==> src/rtl/spi_reg_ctrl.sv <==
// Command sequencer between an SPI byte shifter and a 32x8 register file.
// Define SPI_REG_BURST_EN to let command bit 5 select burst auto-increment.
module spi_reg_ctrl #(
    parameter int ADDR_W = 5,
    parameter int DATA_W = 8
) (
    input  logic              clk,
    input  logic              rst,
    input  logic              cs_active,
    input  logic              rx_valid,
    input  logic [DATA_W-1:0] rx_data,
    output logic [DATA_W-1:0] tx_data,
    output logic              tx_load,
    output logic [ADDR_W-1:0] mem_addr,
    output logic [DATA_W-1:0] mem_wdata,
    output logic              mem_we,
    input  logic [DATA_W-1:0] mem_rdata,
    output logic              busy,
    output logic [5:0]        byte_cnt
);

    typedef enum logic [2:0] {
        IDLE,
        CMD,
        WR,
        RD,
        ERR
    } state_t;

    localparam logic [4:0] ADDR_MASK = 5'((32'd1 << ADDR_W) - 32'd1);

    state_t              state_q, state_d;
    logic [ADDR_W-1:0]   addr_q, addr_d;
    logic                burst_q, burst_d;
    logic                done_q, done_d;
    logic                pf_q, pf_d;
    logic                req_q, req_d;
    logic [DATA_W-1:0]   tx_data_q, tx_data_d;
    logic                tx_load_q, tx_load_d;
    logic [ADDR_W-1:0]   mem_addr_q, mem_addr_d;
    logic [DATA_W-1:0]   mem_wdata_q, mem_wdata_d;
    logic                mem_we_q, mem_we_d;
    logic                busy_q, busy_d;
    logic [5:0]          byte_cnt_q, byte_cnt_d;

    logic                count_byte;
    logic                cmd_ok;
    logic [ADDR_W-1:0]   next_addr;

    always_comb begin
        state_d     = state_q;
        addr_d      = addr_q;
        burst_d     = burst_q;
        done_d      = done_q;
        pf_d        = 1'b0;
        req_d       = req_q;
        tx_data_d   = tx_data_q;
        tx_load_d   = 1'b0;
        mem_addr_d  = mem_addr_q;
        mem_wdata_d = mem_wdata_q;
        mem_we_d    = 1'b0;
        byte_cnt_d  = byte_cnt_q;
        count_byte  = 1'b0;
        next_addr   = addr_q;
        cmd_ok      = (rx_data[6] == 1'b0) && ((rx_data[4:0] & ~ADDR_MASK) == 5'd0);

        // Chip-select release beats everything, including a byte arriving on the same edge.
        if (!cs_active) begin
            state_d = IDLE;
            req_d   = 1'b0;
        end else begin
            case (state_q)
                IDLE: begin
                    state_d    = CMD;
                    byte_cnt_d = '0;
                    done_d     = 1'b0;
                    req_d      = 1'b0;
                end
                CMD: begin
                    if (rx_valid) begin
                        addr_d = rx_data[ADDR_W-1:0];
                        done_d = 1'b0;
`ifdef SPI_REG_BURST_EN
                        burst_d = rx_data[5];
`else
                        burst_d = 1'b0;
`endif
                        if (!cmd_ok) begin
                            state_d = ERR;
                        end else if (rx_data[7]) begin
                            state_d = WR;
                        end else begin
                            state_d    = RD;
                            mem_addr_d = rx_data[ADDR_W-1:0];
                            pf_d       = 1'b1;
                        end
                    end
                end
                WR: begin
                    if (rx_valid) begin
                        count_byte = 1'b1;
                        if (!done_q) begin
                            mem_we_d    = 1'b1;
                            mem_addr_d  = addr_q;
                            mem_wdata_d = rx_data;
                            if (burst_q) begin
                                addr_d = addr_q + ADDR_W'(1);
                            end else begin
                                done_d = 1'b1;
                            end
                        end
                    end
                end
                RD: begin
                    count_byte = rx_valid;
                    if (pf_q) begin
                        tx_data_d = mem_rdata;
                        tx_load_d = 1'b1;
                    end
                    // A dummy byte landing on a prefetch cycle is held over to the next cycle.
                    if (rx_valid || req_q) begin
                        if (pf_q) begin
                            req_d = 1'b1;
                        end else begin
                            req_d      = 1'b0;
                            next_addr  = burst_q ? addr_q + ADDR_W'(1) : addr_q;
                            addr_d     = next_addr;
                            mem_addr_d = next_addr;
                            pf_d       = 1'b1;
                        end
                    end
                end
                ERR: begin
                    count_byte = rx_valid;
                end
                default: begin
                    state_d = IDLE;
                end
            endcase
        end

        if (count_byte && (byte_cnt_q != 6'd63)) begin
            byte_cnt_d = byte_cnt_q + 6'd1;
        end

        busy_d = (state_d != IDLE);
    end

    always_ff @(posedge clk) begin
        if (rst) begin
            state_q     <= IDLE;
            addr_q      <= '0;
            burst_q     <= 1'b0;
            done_q      <= 1'b0;
            pf_q        <= 1'b0;
            req_q       <= 1'b0;
            tx_data_q   <= '0;
            tx_load_q   <= 1'b0;
            mem_addr_q  <= '0;
            mem_wdata_q <= '0;
            mem_we_q    <= 1'b0;
            busy_q      <= 1'b0;
            byte_cnt_q  <= '0;
        end else begin
            state_q     <= state_d;
            addr_q      <= addr_d;
            burst_q     <= burst_d;
            done_q      <= done_d;
            pf_q        <= pf_d;
            req_q       <= req_d;
            tx_data_q   <= tx_data_d;
            tx_load_q   <= tx_load_d;
            mem_addr_q  <= mem_addr_d;
            mem_wdata_q <= mem_wdata_d;
            mem_we_q    <= mem_we_d;
            busy_q      <= busy_d;
            byte_cnt_q  <= byte_cnt_d;
        end
    end

    assign tx_data   = tx_data_q;
    assign tx_load   = tx_load_q;
    assign mem_addr  = mem_addr_q;
    assign mem_wdata = mem_wdata_q;
    assign mem_we    = mem_we_q;
    assign busy      = busy_q;
    assign byte_cnt  = byte_cnt_q;

endmodule
==> config.mk <==
export PLATFORM = asap7
export DESIGN_NAME = spi_reg_ctrl
export DESIGN_NICKNAME = d
export VERILOG_FILES = /design/src/rtl/spi_reg_ctrl.sv
export SDC_FILE = /design/constraint.sdc
export NUM_CORES = 1
export LEC_CHECK = 0
export ABC_AREA = 1
export BUFFER_PORTS_ARGS = -buffer_cell BUFx2_ASAP7_75t_R
export CAP_MARGIN = 20
export CORE_ASPECT_RATIO = 1.1
export CORE_MARGIN = 1
export CORE_UTILIZATION = 59
export CORNER = BC
export DETAILED_ROUTE_END_ITERATION = 10
export GPL_ROUTABILITY_DRIVEN = 0
export PLACE_DENSITY = 0.89
export REMOVE_ABC_BUFFERS = 1
export SETUP_SLACK_MARGIN = 40.0
export SLEW_MARGIN = 20
export SYNTH_ARGS = -nofsm -noshare
export SYNTH_HDL_FRONTEND = slang
export SYNTH_SLANG_ARGS = --single-unit
==> constraint.sdc <==
# times in ps, capacitances in fF
create_clock -name clk -period 435 [get_ports clk]
set_input_delay 87 -clock clk [delete_from_list [all_inputs] [get_ports clk]]
set_output_delay 87 -clock clk [all_outputs]
set_load 1 [all_outputs]
; ---- Yosys cells after proc, flatten, opt, wreduce, memory -nomap -nowiden
; Cells that the tools add are included.
[totals]
register_bits = 41
latch_bits = 0
mem_bits_rw = 0
romBits = 0
out_inout_bits = 30
n_memories = 0
[op_classes]
n_addsub = 1
multipliers = 0
n_div = 0
order_cmp = 0
eq_ne = 12
shift = 0
n_mux = 34
bitwise = 5
n_reduce_logical = 21
[ops]
columns = cell, n
row1 = 2-to-1 mux 5 bit, 8
row2 = one-hot mux 5 bit (3 select lines), 2
row3 = 2-to-1 mux 6 bit, 3
row4 = "!= test 2 bit, second input constant", 7
row5 = 2-to-1 mux 1 bit, 13
row6 = 2-to-1 mux 3 bit, 3
row7 = one-hot mux 3 bit (3 select lines), 1
row8 = AND reduction 9 bit, 1
row9 = nonzero test 3 bit, 3
row10 = AND reduction 4 bit, 2
row11 = AND reduction 7 bit, 1
row12 = "adder 6 x 1 -> 6 bit, second input constant", 1
row13 = "== test 3 x 2 -> 1 bit, second input constant", 2
row14 = "!= test 6 bit, second input constant", 1
row15 = one-hot mux 1 bit (2 select lines), 3
row16 = nonzero test 2 bit, 3
row17 = OR reduction 3 bit, 2
row18 = inverter 1 bit, 5
row19 = AND reduction 2 bit, 2
row20 = OR reduction 2 bit, 2
row21 = OR reduction 4 bit, 1
row22 = "== test 3 x 1 -> 1 bit, second input constant", 1
row23 = "== test 3 bit, second input constant", 1
row24 = zero test 3 bit, 1
row25 = 4 further kinds, 4

; ---- Longest topological paths before layout
; Gate-level depths: netlist of run 1.
[depth]
depth_word = 7
mapped_depth = 9

; ---- Worst setup path after synthesis of run 1
; OpenSTA, ideal clock, no wires.
[synth_path]
kind = in2reg
from = input port rx_valid
to = register addr_q[1]
setup_time_ps = 15.2
arrival_time_ps = 203.7
t_required_ps = 419.8
setup_slack_ps = 216.0
cell_stages = 9
n_path_buf = 2
path_cell_list = BUFx3 -> NOR2x1 -> INVx1 -> AOI21x1 -> NOR2x2 -> NAND2x2 -> BUFx12f -> NOR2x1 -> NOR2x2
[synth_between]
elab_chain_cells = 3
word_cells_on_any_way = 5
[synth_rtl]
columns = item, line
row1 = "start, declared", 10  ; input logic rx_valid,
row2 = logical OR 1 bit, 121  ; if (rx_valid || req_q) begin
row3 = != test 2 bit (no source line), n/a
row4 = AND reduction 7 bit (no source line) *, n/a
row5 = "end signal, assigned", 166  ; addr_q <= addr_d;
row6 = "end, declared", 33  ; logic [ADDR_W-1:0] addr_q, addr_d;
; Mark *: on every way between the ends. The rest lies on a longest branch, timed or not.
; A chain may end at the register's enable or synchronous reset.

; ---- Worst setup path after layout of run 1
[layout_path]
from = register state_q[2]
to = register mem_wdata_q[7], in the netlist mem_wdata[7]
[layout_between]
elab_chain_cells = 2
[layout_rtl]
columns = item, line
row1 = "start, declared", 32  ; state_t state_q, state_d;
row2 = "start signal, assigned", 165  ; state_q <= state_d;
row3 = == test 3 x 2 -> 1 bit, 72  ; case (state_q)
row4 = AND reduction 4 bit (no source line), n/a
row5 = "end signal, assigned", 174  ; mem_wdata_q <= mem_wdata_d;
row6 = "end, declared", 41  ; logic [DATA_W-1:0] mem_wdata_q, mem_wdata_d;
; Every way passes these cells.

==> impl_metrics.json, run 1 <==
{
  "status": "finished, final reports clean",
  "drt_iter0_drc": 46,
  "slew_headroom": 0.6911,
  "yosys_warnings": 1,
  "synth.area.top_cells": "DFFHQNx1 (38%), OA21x2 (6.6%), INVx1 (6.5%), AOI21x1 (6.4%), NAND3x1 (6.2%)",
  "dpl_cell_area_um2": 35.04,
  "drt-m2-wl_um": 180,
  "h-tree-depth": 2,
  "utilization": 0.7142,
  "antenna_cells": 0,
  "synth_ff_type": "DFFHQNx1",
  "m3WireLength_um": 241,
  "crit_fanout": 11,
  "cts_setup_buffers": 0,
  "ir_drop_mv": 1.555,
  "timing.final.crit_share": 0.5491,
  "synth_top_cell_area_share": 0.3846,
  "drive_gt1_frac": 0.3586,
  "setup_slack_ps": 196.1,
  "yosys.area_share.simple": 0.2495,
  "clock-skew-final_ps": 3.261,
  "synth_comb_area_leader": "simple AND/OR/NAND/NOR gates",
  "hp-class": "register to register",
  "finalNonFillerCells": 344,
  "synth-seq-area-share": 0.3846,
  "syn_to_final_growth_pct": 14.87,
  "ys_types": 27,
  "grt_pass1_vias": 2035,
  "cts_tree": "built",
  "p_leak_nw": 21.50,
  "worst_pin_slew_ps": 98.86,
  "crit_type": "register to register",
  "synth_seq_cells": 41,
  "synthArstFlopShare": 0,
  "worstPathRequired_ps": 467,
  "clk_pin_slew_worst_paths_ps": 29,
  "clock_latency_ps": 39,
  "die-area_um2": 85.74,
  "yosys.cell_count.top_type": "INVx1",
  "synth_xor_area_frac": 0.005159,
  "maxCapViolCount": 0,
  "dp_cells": 337,
  "wl_per_cell_um": 1.453,
  "dp.final_hpwl_um": 392,
  "finalSetupTns_ps": 0,
  "wirelength_um": 500,
  "postLayoutCellArea_um2": 35.71,
  "crit_arrival_ps": 270,
  "postSynthAreaPerCell_um2": 0.1274,
  "setup_viol": 0,
  "hold_buffers": 0,
  "numPortBuffers": 49,
  "clock-sinks": 41,
  "synthesis.area_um2": 31.09,
  "start_kind": "register",
  "grt-ovfl-total": 0,
  "fmax_mhz": 4186,
  "rsz0062_at_grt": "false",
  "nNetsFinal": 310,
  "ant_nets": 0,
  "numCtsBuffers": 5,
  "synthesis.instances": 244,
  "track_usage": 0.07999,
  "cts-resized-gates": 0,
  "route.vias.total": 2057,
  "vias_per_cell": 5.980,
  "hold_slack_ps": 38.34,
  "start_util": 0.6218,
  "synth_compound_area_frac": 0.2477,
  "grt_pass1_wl_um": 867,
  "crit_chain": "NAND2x1, OR4x1, INVx1, OA21x2",
  "cts-root-buf": "BUFx2",
  "synthTopCellsByCount": "INVx1 (46), DFFHQNx1 (41), NAND2x1 (20), OA21x2 (20), NOR2x1 (19)",
  "finalMaxSlewViolations": 0,
  "crit_path_end_kind": "register",
  "firstDrtPassIters": 2,
  "remaining_drc_errors": 0,
  "die_x_um": 8.920,
  "grt_max_degree": 20,
  "clk_path_buf_depth": 2,
  "core_um2": 49.99,
  "wl_m4_um": 43,
  "ios": 50,
  "die_y_um": 9.612,
  "timing.final.hold_violations": 0,
  "yosysTopAreaCell": "DFFHQNx1",
  "synthAdderAreaFrac": 0,
  "fin_total_pwr_mw": 0.2546,
  "slowest_delay_ps": 76,
  "power.density_nw_per_um2": 7131,
  "dp_slack_ps": 188.7,
  "min_period_ps": 238.9,
  "cpMaxStageDelayCell": "DFFHQNx1",
  "rows": 27
}
## flip-flops by register name, summed over array words and instances (netlist names)
register,count
mem_we,1
pf_q,1
busy,1
tx_data,8
addr_q,5
state_q,3
done_q,1
mem_wdata,8
tx_load,1
mem_addr,5
byte_cnt,6
req_q,1
## final cells by class
| cell class | instances | area, µm² |
|---|---|---|
| multi-input combinational | 142 | 15.62 |
| inverter | 51 | 2.318 |
| timing repair buffer | 49 | 3.572 |
| fill | 281 | 14.29 |
| tap | 54 | 1.575 |
| clock buffer | 6 | 0.5978 |
| clock inverter | 1 | 0.07290 |
| sequential | 41 | 11.96 |
## routing by layer
| metal | part of all wire | vias to the layer above | GRT usage |
|---|---|---|---|
| M6 | 0 | 0 | 0 |
| M2 | 0.36 | 1057 | 0.1626 |
| M4 | 0.086 | 34 | 0.03182 |
| M5 | 0.068 | 0 | 0.03899 |
| M7 | 0 | - | 0 |
| M1 | - | 864 | - |
| M3 | 0.48 | 102 | 0.1580 |
## power breakdown
group	switching, mW	total (mW)	internal (mW)	leakage [nW]
Clock	0.0462	0.0787	0.0324	0.495
Combinational	0.0178	0.0294	0.0116	14.3
Sequential	0.00207	0.147	0.144	6.74
## kinds of logic after synthesis
| logic type | count (synthesis) |
|---|---|
| flip-flops | 41 |
| buffers and inverters | 61 |
| AND/OR/NAND/NOR | 70 |
| AO/OA/AOI/OAI | 71 |
| XOR/XNOR | 1 |
## worst paths after layout
check | startpoint | endpoint | slack (ps) | cells past startpoint
hold reg to reg | addr_q[4] | addr_q[4] | 38 | 1
setup reg to reg | state_q[2] | mem_wdata[7] | 196 | 4
hold / removal | addr_q[4] | addr_q[4] | 38 | 1
setup / recovery | state_q[2] | mem_wdata[7] | 196 | 4
## worst max-delay path: cells and delay by family (launching register included)
kind	cells	cell delay (ps)
AND/OR/NAND/NOR	2	95
flip-flops	1	76
buffers and inverters	1	34
AO/OA/AOI/OAI	1	23
## placed cells by master (no fill, tap or decap), drive strengths merged
| master | n |
|---|---|
| BUF | 55 |
| INV | 52 |
| DFFHQN | 41 |
| NOR2 | 25 |
| NAND2 | 24 |
| OA21 | 20 |
| AOI21 | 17 |
| AO21 | 13 |
| NAND3 | 12 |
| OAI21 | 11 |
| OA211 | 8 |
| AND2 | 4 |
| OR4 | 3 |
| AO32 | 1 |
| AND3 | 1 |
| NOR3 | 1 |
| XOR2 | 1 |
| AOI221 | 1 |
(Power assumes the default switching activity.)
==> run 2: changes to the inputs <==
--- a/config.mk
+++ b/config.mk
@@ -5,16 +5,16 @@
 export SDC_FILE = /design/constraint.sdc
 export NUM_CORES = 1
 export LEC_CHECK = 0
-export ABC_AREA = 1
+export ABC_AREA = 0
 export BUFFER_PORTS_ARGS = -buffer_cell BUFx2_ASAP7_75t_R
 export CAP_MARGIN = 20
 export CORE_ASPECT_RATIO = 1.1
 export CORE_MARGIN = 1
-export CORE_UTILIZATION = 59
+export CORE_UTILIZATION = 55
 export CORNER = BC
 export DETAILED_ROUTE_END_ITERATION = 10
 export GPL_ROUTABILITY_DRIVEN = 0
-export PLACE_DENSITY = 0.89
+export PLACE_DENSITY = 0.84
 export REMOVE_ABC_BUFFERS = 1
 export SETUP_SLACK_MARGIN = 40.0
 export SLEW_MARGIN = 20
==> constraint.sdc (replaced) <==
# times in ps, capacitances in fF
create_clock -name clk -period 240 [get_ports clk]
set_input_delay 48 -clock clk [delete_from_list [all_inputs] [get_ports clk]]
set_output_delay 48 -clock clk [all_outputs]
set_load 1 [all_outputs]
==> run 2 against run 1 <==
Against the previous run: die area is 0.72% higher; sequential power increased by 80%; critical path depth grew 2; largest cell class unchanged; largest power group unchanged; clock skew is 0.11 ps lower; fmax rose by 26%; final area decreased by 4.7%; utilization is 6.3 points lower; first-iteration DRC count shrank 35%; worst hold slack worse by 13 ps; sequential share of layout area up 1.7 points; synthesized cell count down 4.5%; flip-flop and latch count unchanged.
==> impl_metrics.json, run 2 <==
{
  "grt_pass1_wl_um": 805,
  "yosysTopAreaCell": "DFFHQNx1",
  "final_common_cell": "BUFx2",
  "finalMaxSlewViolations": 0,
  "synth_seq_cells": 41,
  "drt_iter0_drc": 30,
  "worst_pin_slew_ps": 71.66,
  "postSynthAreaPerCell_um2": 0.1255,
  "ys_types": 33,
  "reg2reg_slack_ps": 50,
  "rows": 28,
  "synth.area.top_cells": "DFFHQNx1 (41%), OA211x2 (11%), NAND2x1 (8.4%), INVx1 (6.1%), AO21x1 (5.1%)",
  "hold_slack_ps": 25.35,
  "grt-ovfl-total": 0,
  "crit_fanout": 11,
  "clock_latency_ps": 39,
  "route.vias.total": 2146,
  "start_util": 0.5597,
  "dpl_cell_area_um2": 33.37,
  "p_leak_nw": 21.46,
  "finalSetupTns_ps": 0,
  "multi_input_area_um2": 13.73,
  "track_usage": 0.07175,
  "synth-seq-area-share": 0.4088,
  "seqCellArea_um2": 11.97,
  "nFillCells": 297,
  "setup_viol": 0,
  "crit_type": "register to register",
  "synth_ff_type": "DFFHQNx1",
  "syn_to_final_growth_pct": 16.30,
  "synthTopCellsByCount": "DFFHQNx1 (41), INVx1 (41), NAND2x1 (28), OA211x2 (28), AO21x1 (17)",
  "firstDrtPassIters": 4,
  "wl_m4_um": 59,
  "core_um2": 52.25,
  "dp.final_hpwl_um": 373.6,
  "start_kind": "register",
  "synthesis.instances": 233,
  "antenna_cells": 0,
  "power.density_nw_per_um2": 12850,
  "clock-sinks": 41,
  "timing.final.crit_share": 0.7910,
  "worstPathRequired_ps": 272,
  "clk_path_buf_depth": 2,
  "numPortBuffers": 49,
  "remaining_drc_errors": 0,
  "min_period_ps": 189.8,
  "setup_slack_ps": 50.17,
  "dp_slack_ps": 36.88,
  "drt-m2-wl_um": 188,
  "yosys_warnings": 1,
  "final_cell_mix": "BUFx2 (55), INVx1 (41), DFFHQNx1 (40)",
  "status": "finished, final reports clean",
  "synth_top_cell_area_share": 0.4088,
  "die_x_um": 8.952,
  "m3WireLength_um": 209,
  "clock-skew-final_ps": 3.154,
  "hp-class": "input pin to register",
  "nNetsFinal": 301,
  "cts_tree": "built",
  "timing.final.hold_violations": 0,
  "postLayoutCellArea_um2": 34.02,
  "fmax_mhz": 5268,
  "vias_per_cell": 6.349,
  "rsz0062_at_grt": "false",
  "wl_per_cell_um": 1.411,
  "synthesis.area_um2": 29.25,
  "die-area_um2": 86.36,
  "crit_path_end_kind": "register",
  "numCtsBuffers": 5,
  "grt_max_degree": 18,
  "cts-root-buf": "BUFx2",
  "clk_pin_slew_worst_paths_ps": 26,
  "grt_pass1_vias": 1964,
  "drive_gt1_frac": 0.3865,
  "fin_total_pwr_mw": 0.4371,
  "ir_drop_mv": 2.975,
  "slew_headroom": 0.7761,
  "ios": 50,
  "crit_arrival_ps": 221,
  "die_y_um": 9.647,
  "synthArstFlopShare": 0,
  "wirelength_um": 477,
  "maxCapViolCount": 0,
  "h-tree-depth": 2,
  "ant_nets": 0
}
## run 2: cell count changes in the layout (fill, tap and decap cells not counted), moves of 5 or more
cell     delta
OA21x2     -14
OA211x2    +20
NOR2x1     -10
OAI21x1    -10
BUFx3       +6
AOI21x1    -14
NOR2x2      -6
NAND2x1     +8
AND4x1     +10
NAND3x1    -11
OR3x1       +5
INVx1       -5
## run 2: cells by family after synthesis
family	count (synthesis)	share of synthesized area
flops	41	0.4088
xor+xnor	1	0.005484
buf+inv	57	0.1216
compound gates	61	0.2303
simple gates	73	0.2338
## run 2: final timing paths
path               startpoint            to  cells past startpoint
setup / recovery   state_q[1]  mem_wdata[7]                      6
hold / removal            rst   byte_cnt[5]                      2
setup reg to reg   state_q[1]  mem_wdata[7]                      6
hold reg to reg   mem_addr[2]   mem_addr[2]                      1
## run 2: report_power, final
part / total, mW / switching, mW / internal [mW]
registers: 0.264 / 0.00365 / 0.261
logic: 0.0438 / 0.0232 / 0.0206
clock network: 0.129 / 0.0829 / 0.0459
total: 0.437 / 0.110 / 0.327
## run 2: area by class of cell
cell class                 instances  share of cell area
clock buffer                       7             0.01629
clock inverter                     1            0.002143
inverter                          43             0.05744
multi-input combinational        135              0.4038
sequential                        41              0.3519
tap                               56             0.04801
timing repair buffer              55              0.1204
## run 2: per-layer routing
metal | GRT usage | part of all wire | up-vias
M2 | 0.1620 | 0.39 | 1104
M3 | 0.1341 | 0.44 | 135
M6 | 0 | 0 | 0
M5 | 0.02514 | 0.040 | 0
M7 | 0 | 0 | -
M1 | - | - | 884
M4 | 0.03017 | 0.12 | 23
## run 2: metrics by stage
stage,instances,utilization
6_report,338,0.6509
5_1_grt,338,0.6509
4_1_cts,338,0.6507
3_5_place_dp,330,0.6387
3_3_place_gp,330,0.6387
2_1_floorplan,219,-
## run 2: timing repair
| action | CTS | global route |
|---|---|---|
| setup buffers | 0 | 0 |
| hold buffers | 0 | 0 |
| resized for setup | 0 | 1 |
| endpoints found under the setup margin | 0 | 14 |
## run 2: critical path: stages (launching register included)
cell and delay (ps):
DFFHQNx1 50, INVx5 16, NAND2x2 19, OR5x1 40, BUFx3 23, NAND2x1 9
OA211x2 20
==> run 3: changes to the inputs <==
--- a/config.mk
+++ b/config.mk
@@ -5,16 +5,16 @@
 export SDC_FILE = /design/constraint.sdc
 export NUM_CORES = 1
 export LEC_CHECK = 0
-export ABC_AREA = 0
+export ABC_AREA = 1
 export BUFFER_PORTS_ARGS = -buffer_cell BUFx2_ASAP7_75t_R
 export CAP_MARGIN = 20
 export CORE_ASPECT_RATIO = 1.1
 export CORE_MARGIN = 1
-export CORE_UTILIZATION = 55
+export CORE_UTILIZATION = 50
 export CORNER = BC
 export DETAILED_ROUTE_END_ITERATION = 10
 export GPL_ROUTABILITY_DRIVEN = 0
-export PLACE_DENSITY = 0.84
+export PLACE_DENSITY = 0.81
 export REMOVE_ABC_BUFFERS = 1
 export SETUP_SLACK_MARGIN = 40.0
 export SLEW_MARGIN = 20
==> constraint.sdc (replaced) <==
# times in ps, capacitances in fF
create_clock -name clk -period 150 [get_ports clk]
set_input_delay 30 -clock clk [delete_from_list [all_inputs] [get_ports clk]]
set_output_delay 30 -clock clk [all_outputs]
set_load 1 [all_outputs]
==> run 3 against run 2 <==
Against the previous run: the run now ends with negative setup slack unresolved; die area up 13%; count of clock-buffer cells in the layout is the same; first-iteration DRC count is the same; highest routed layer unchanged; clock power grew 130%; combinational power increased to 2.8 times the previous value; register-to-register slack lost 78 ps.
==> impl_metrics.json, run 3 (synthesized netlist as in run 1, its figures left out) <==
{
  "rows": 30,
  "finalSetupTns_ps": -608.0,
  "seqCellArea_um2": 11.97,
  "violations": "negative setup slack",
  "clock-sinks": 41,
  "timing.final.hold_violations": 0,
  "grt_pass1_vias": 2402,
  "start_kind": "register",
  "finalMaxSlewViolations": 0,
  "hp-class": "input pin to register",
  "status": "finished with violations",
  "timing.final.crit_share": 1.188,
  "drt_iter0_drc": 30,
  "final_cell_mix": "BUFx3 (105), DFFHQNx1 (40), INVx1 (39)",
  "slew_headroom": 0.8372,
  "worstPathRequired_ps": 180,
  "nNetsFinal": 399,
  "crit_path_end_kind": "register",
  "die-area_um2": 97.73,
  "track_usage": 0.08164,
  "dp.final_hpwl_um": 427.3,
  "core_um2": 60.36,
  "clk_path_buf_depth": 2,
  "wirelength_um": 637,
  "fmax_mhz": 5611,
  "numPortBuffers": 49,
  "p_leak_nw": 35.82,
  "finalNonFillerCells": 440,
  "multi_input_area_um2": 16.74,
  "power.density_nw_per_um2": 18360,
  "min_period_ps": 178.2,
  "grt_pass1_wl_mm": 1.031,
  "drive_gt1_frac": 0.5526,
  "ir_drop_mv": 6.911,
  "hold_slack_ps": 6.314,
  "dp_cells": 379,
  "setup_slack_ps": -28.22,
  "start_util": 0.5150,
  "final_common_cell": "BUFx3",
  "dpl_cell_area_um2": 38.77,
  "rsz0062_at_grt": "true",
  "nFillCells": 273,
  "crit_fanout": 7,
  "cts_tree": "built",
  "route.vias.total": 2461,
  "worst_pin_slew_ps": 52.10,
  "die_y_um": 10.27,
  "postLayoutCellArea_um2": 46.16,
  "wl_per_cell_um": 1.448,
  "maxCapViolCount": 0,
  "crit_arrival_ps": 208,
  "ant_nets": 0,
  "ios": 50,
  "clk_pin_slew_worst_paths_ps": 30,
  "firstDrtPassIters": 2,
  "antenna_cells": 0,
  "numCtsBuffers": 5,
  "clock-skew-final_ps": 3.258,
  "h-tree-depth": 2,
  "crit_type": "register to register",
  "cts-root-buf": "BUFx2",
  "fin_total_pwr_mw": 0.8475,
  "die_x_um": 9.517,
  "clock_latency_ps": 40,
  "grt-ovfl-total": 0,
  "syn_to_final_growth_pct": 48.50,
  "remaining_drc_errors": 0,
  "setup_viol": 42,
  "grt_max_degree": 20,
  "vias_per_cell": 5.593
}
run 3: cell count changes in the layout (fill, tap and decap cells not counted), moves of 9 or more:
cell     previous run  this run
BUFx3               6       105
BUFx2              55        25
OA211x2            28         8
AOI21x1             3        17
OA21x2              6        20
BUFx6f              0        11
AND4x1             10         0
OAI21x1             1        11
NAND2x1            28        19
run 3: critical path, cell delays in order (launching register included):
cell and delay, ps:
DFFHQNx2 50, BUFx6f 17, NOR2x2 9, NAND2x2 8, AOI21x1 17, NOR2x2 12, NAND2x2 16, BUFx6f 18
OAI21x1 8, AOI21x1 9
run 3: routing by layer:
metal	global-route usage	wire length, µm	vias to the layer above
M3	0.1730	335	102
M4	0.02594	51	33
M6	0	0	0
M2	0.1665	221	1286
M1	-	-	1040
M7	0	0	-
M5	0.03046	28	0
run 3: stage by stage:
step                  util  setup slack, ps
floorplan                -           -68.11
global placement    0.6423           -24.63
detailed placement  0.6423           -27.18
CTS                 0.7362           -27.04
global route        0.7647           -33.92
finish              0.7647           -28.22
run 3: power breakdown:
part	total (mW)	switching, mW	internal [mW]
combinational	0.124	0.0648	0.0595
sequential	0.424	0.00468	0.419
clock	0.299	0.145	0.154
total	0.847	0.215	0.632
run 3: layout make-up:
type	instances	area share
multi-input cells	144	0.3626
repair buffers	136	0.2653
flip-flops and latches	41	0.2593
inverters	51	0.05338
well taps	60	0.03790
clock buffers	7	0.01990
clock inverters	1	0.001579
run 3: path summary, 6_finish.rpt:
kind | from | endpoint | slack (ps) | depth (start not counted)
setup / recovery | state_q[0] | mem_addr[2] | -28 | 9
hold / removal | mem_rdata[3] | tx_data[3] | 6 | 2
setup reg to reg | state_q[0] | mem_addr[2] | -28 | 9
hold reg to reg | addr_q[4] | addr_q[4] | 39 | 1
run 3: repair_timing:
item                                    4_1_cts  5_1_grt
pin swaps                                    17       13
cloned                                        3        0
resized for setup                            44        8
setup buffers                                37       12
hold buffers                                  1        0
endpoints found under the setup margin       71       71
hold endpoints to repair                      1        0
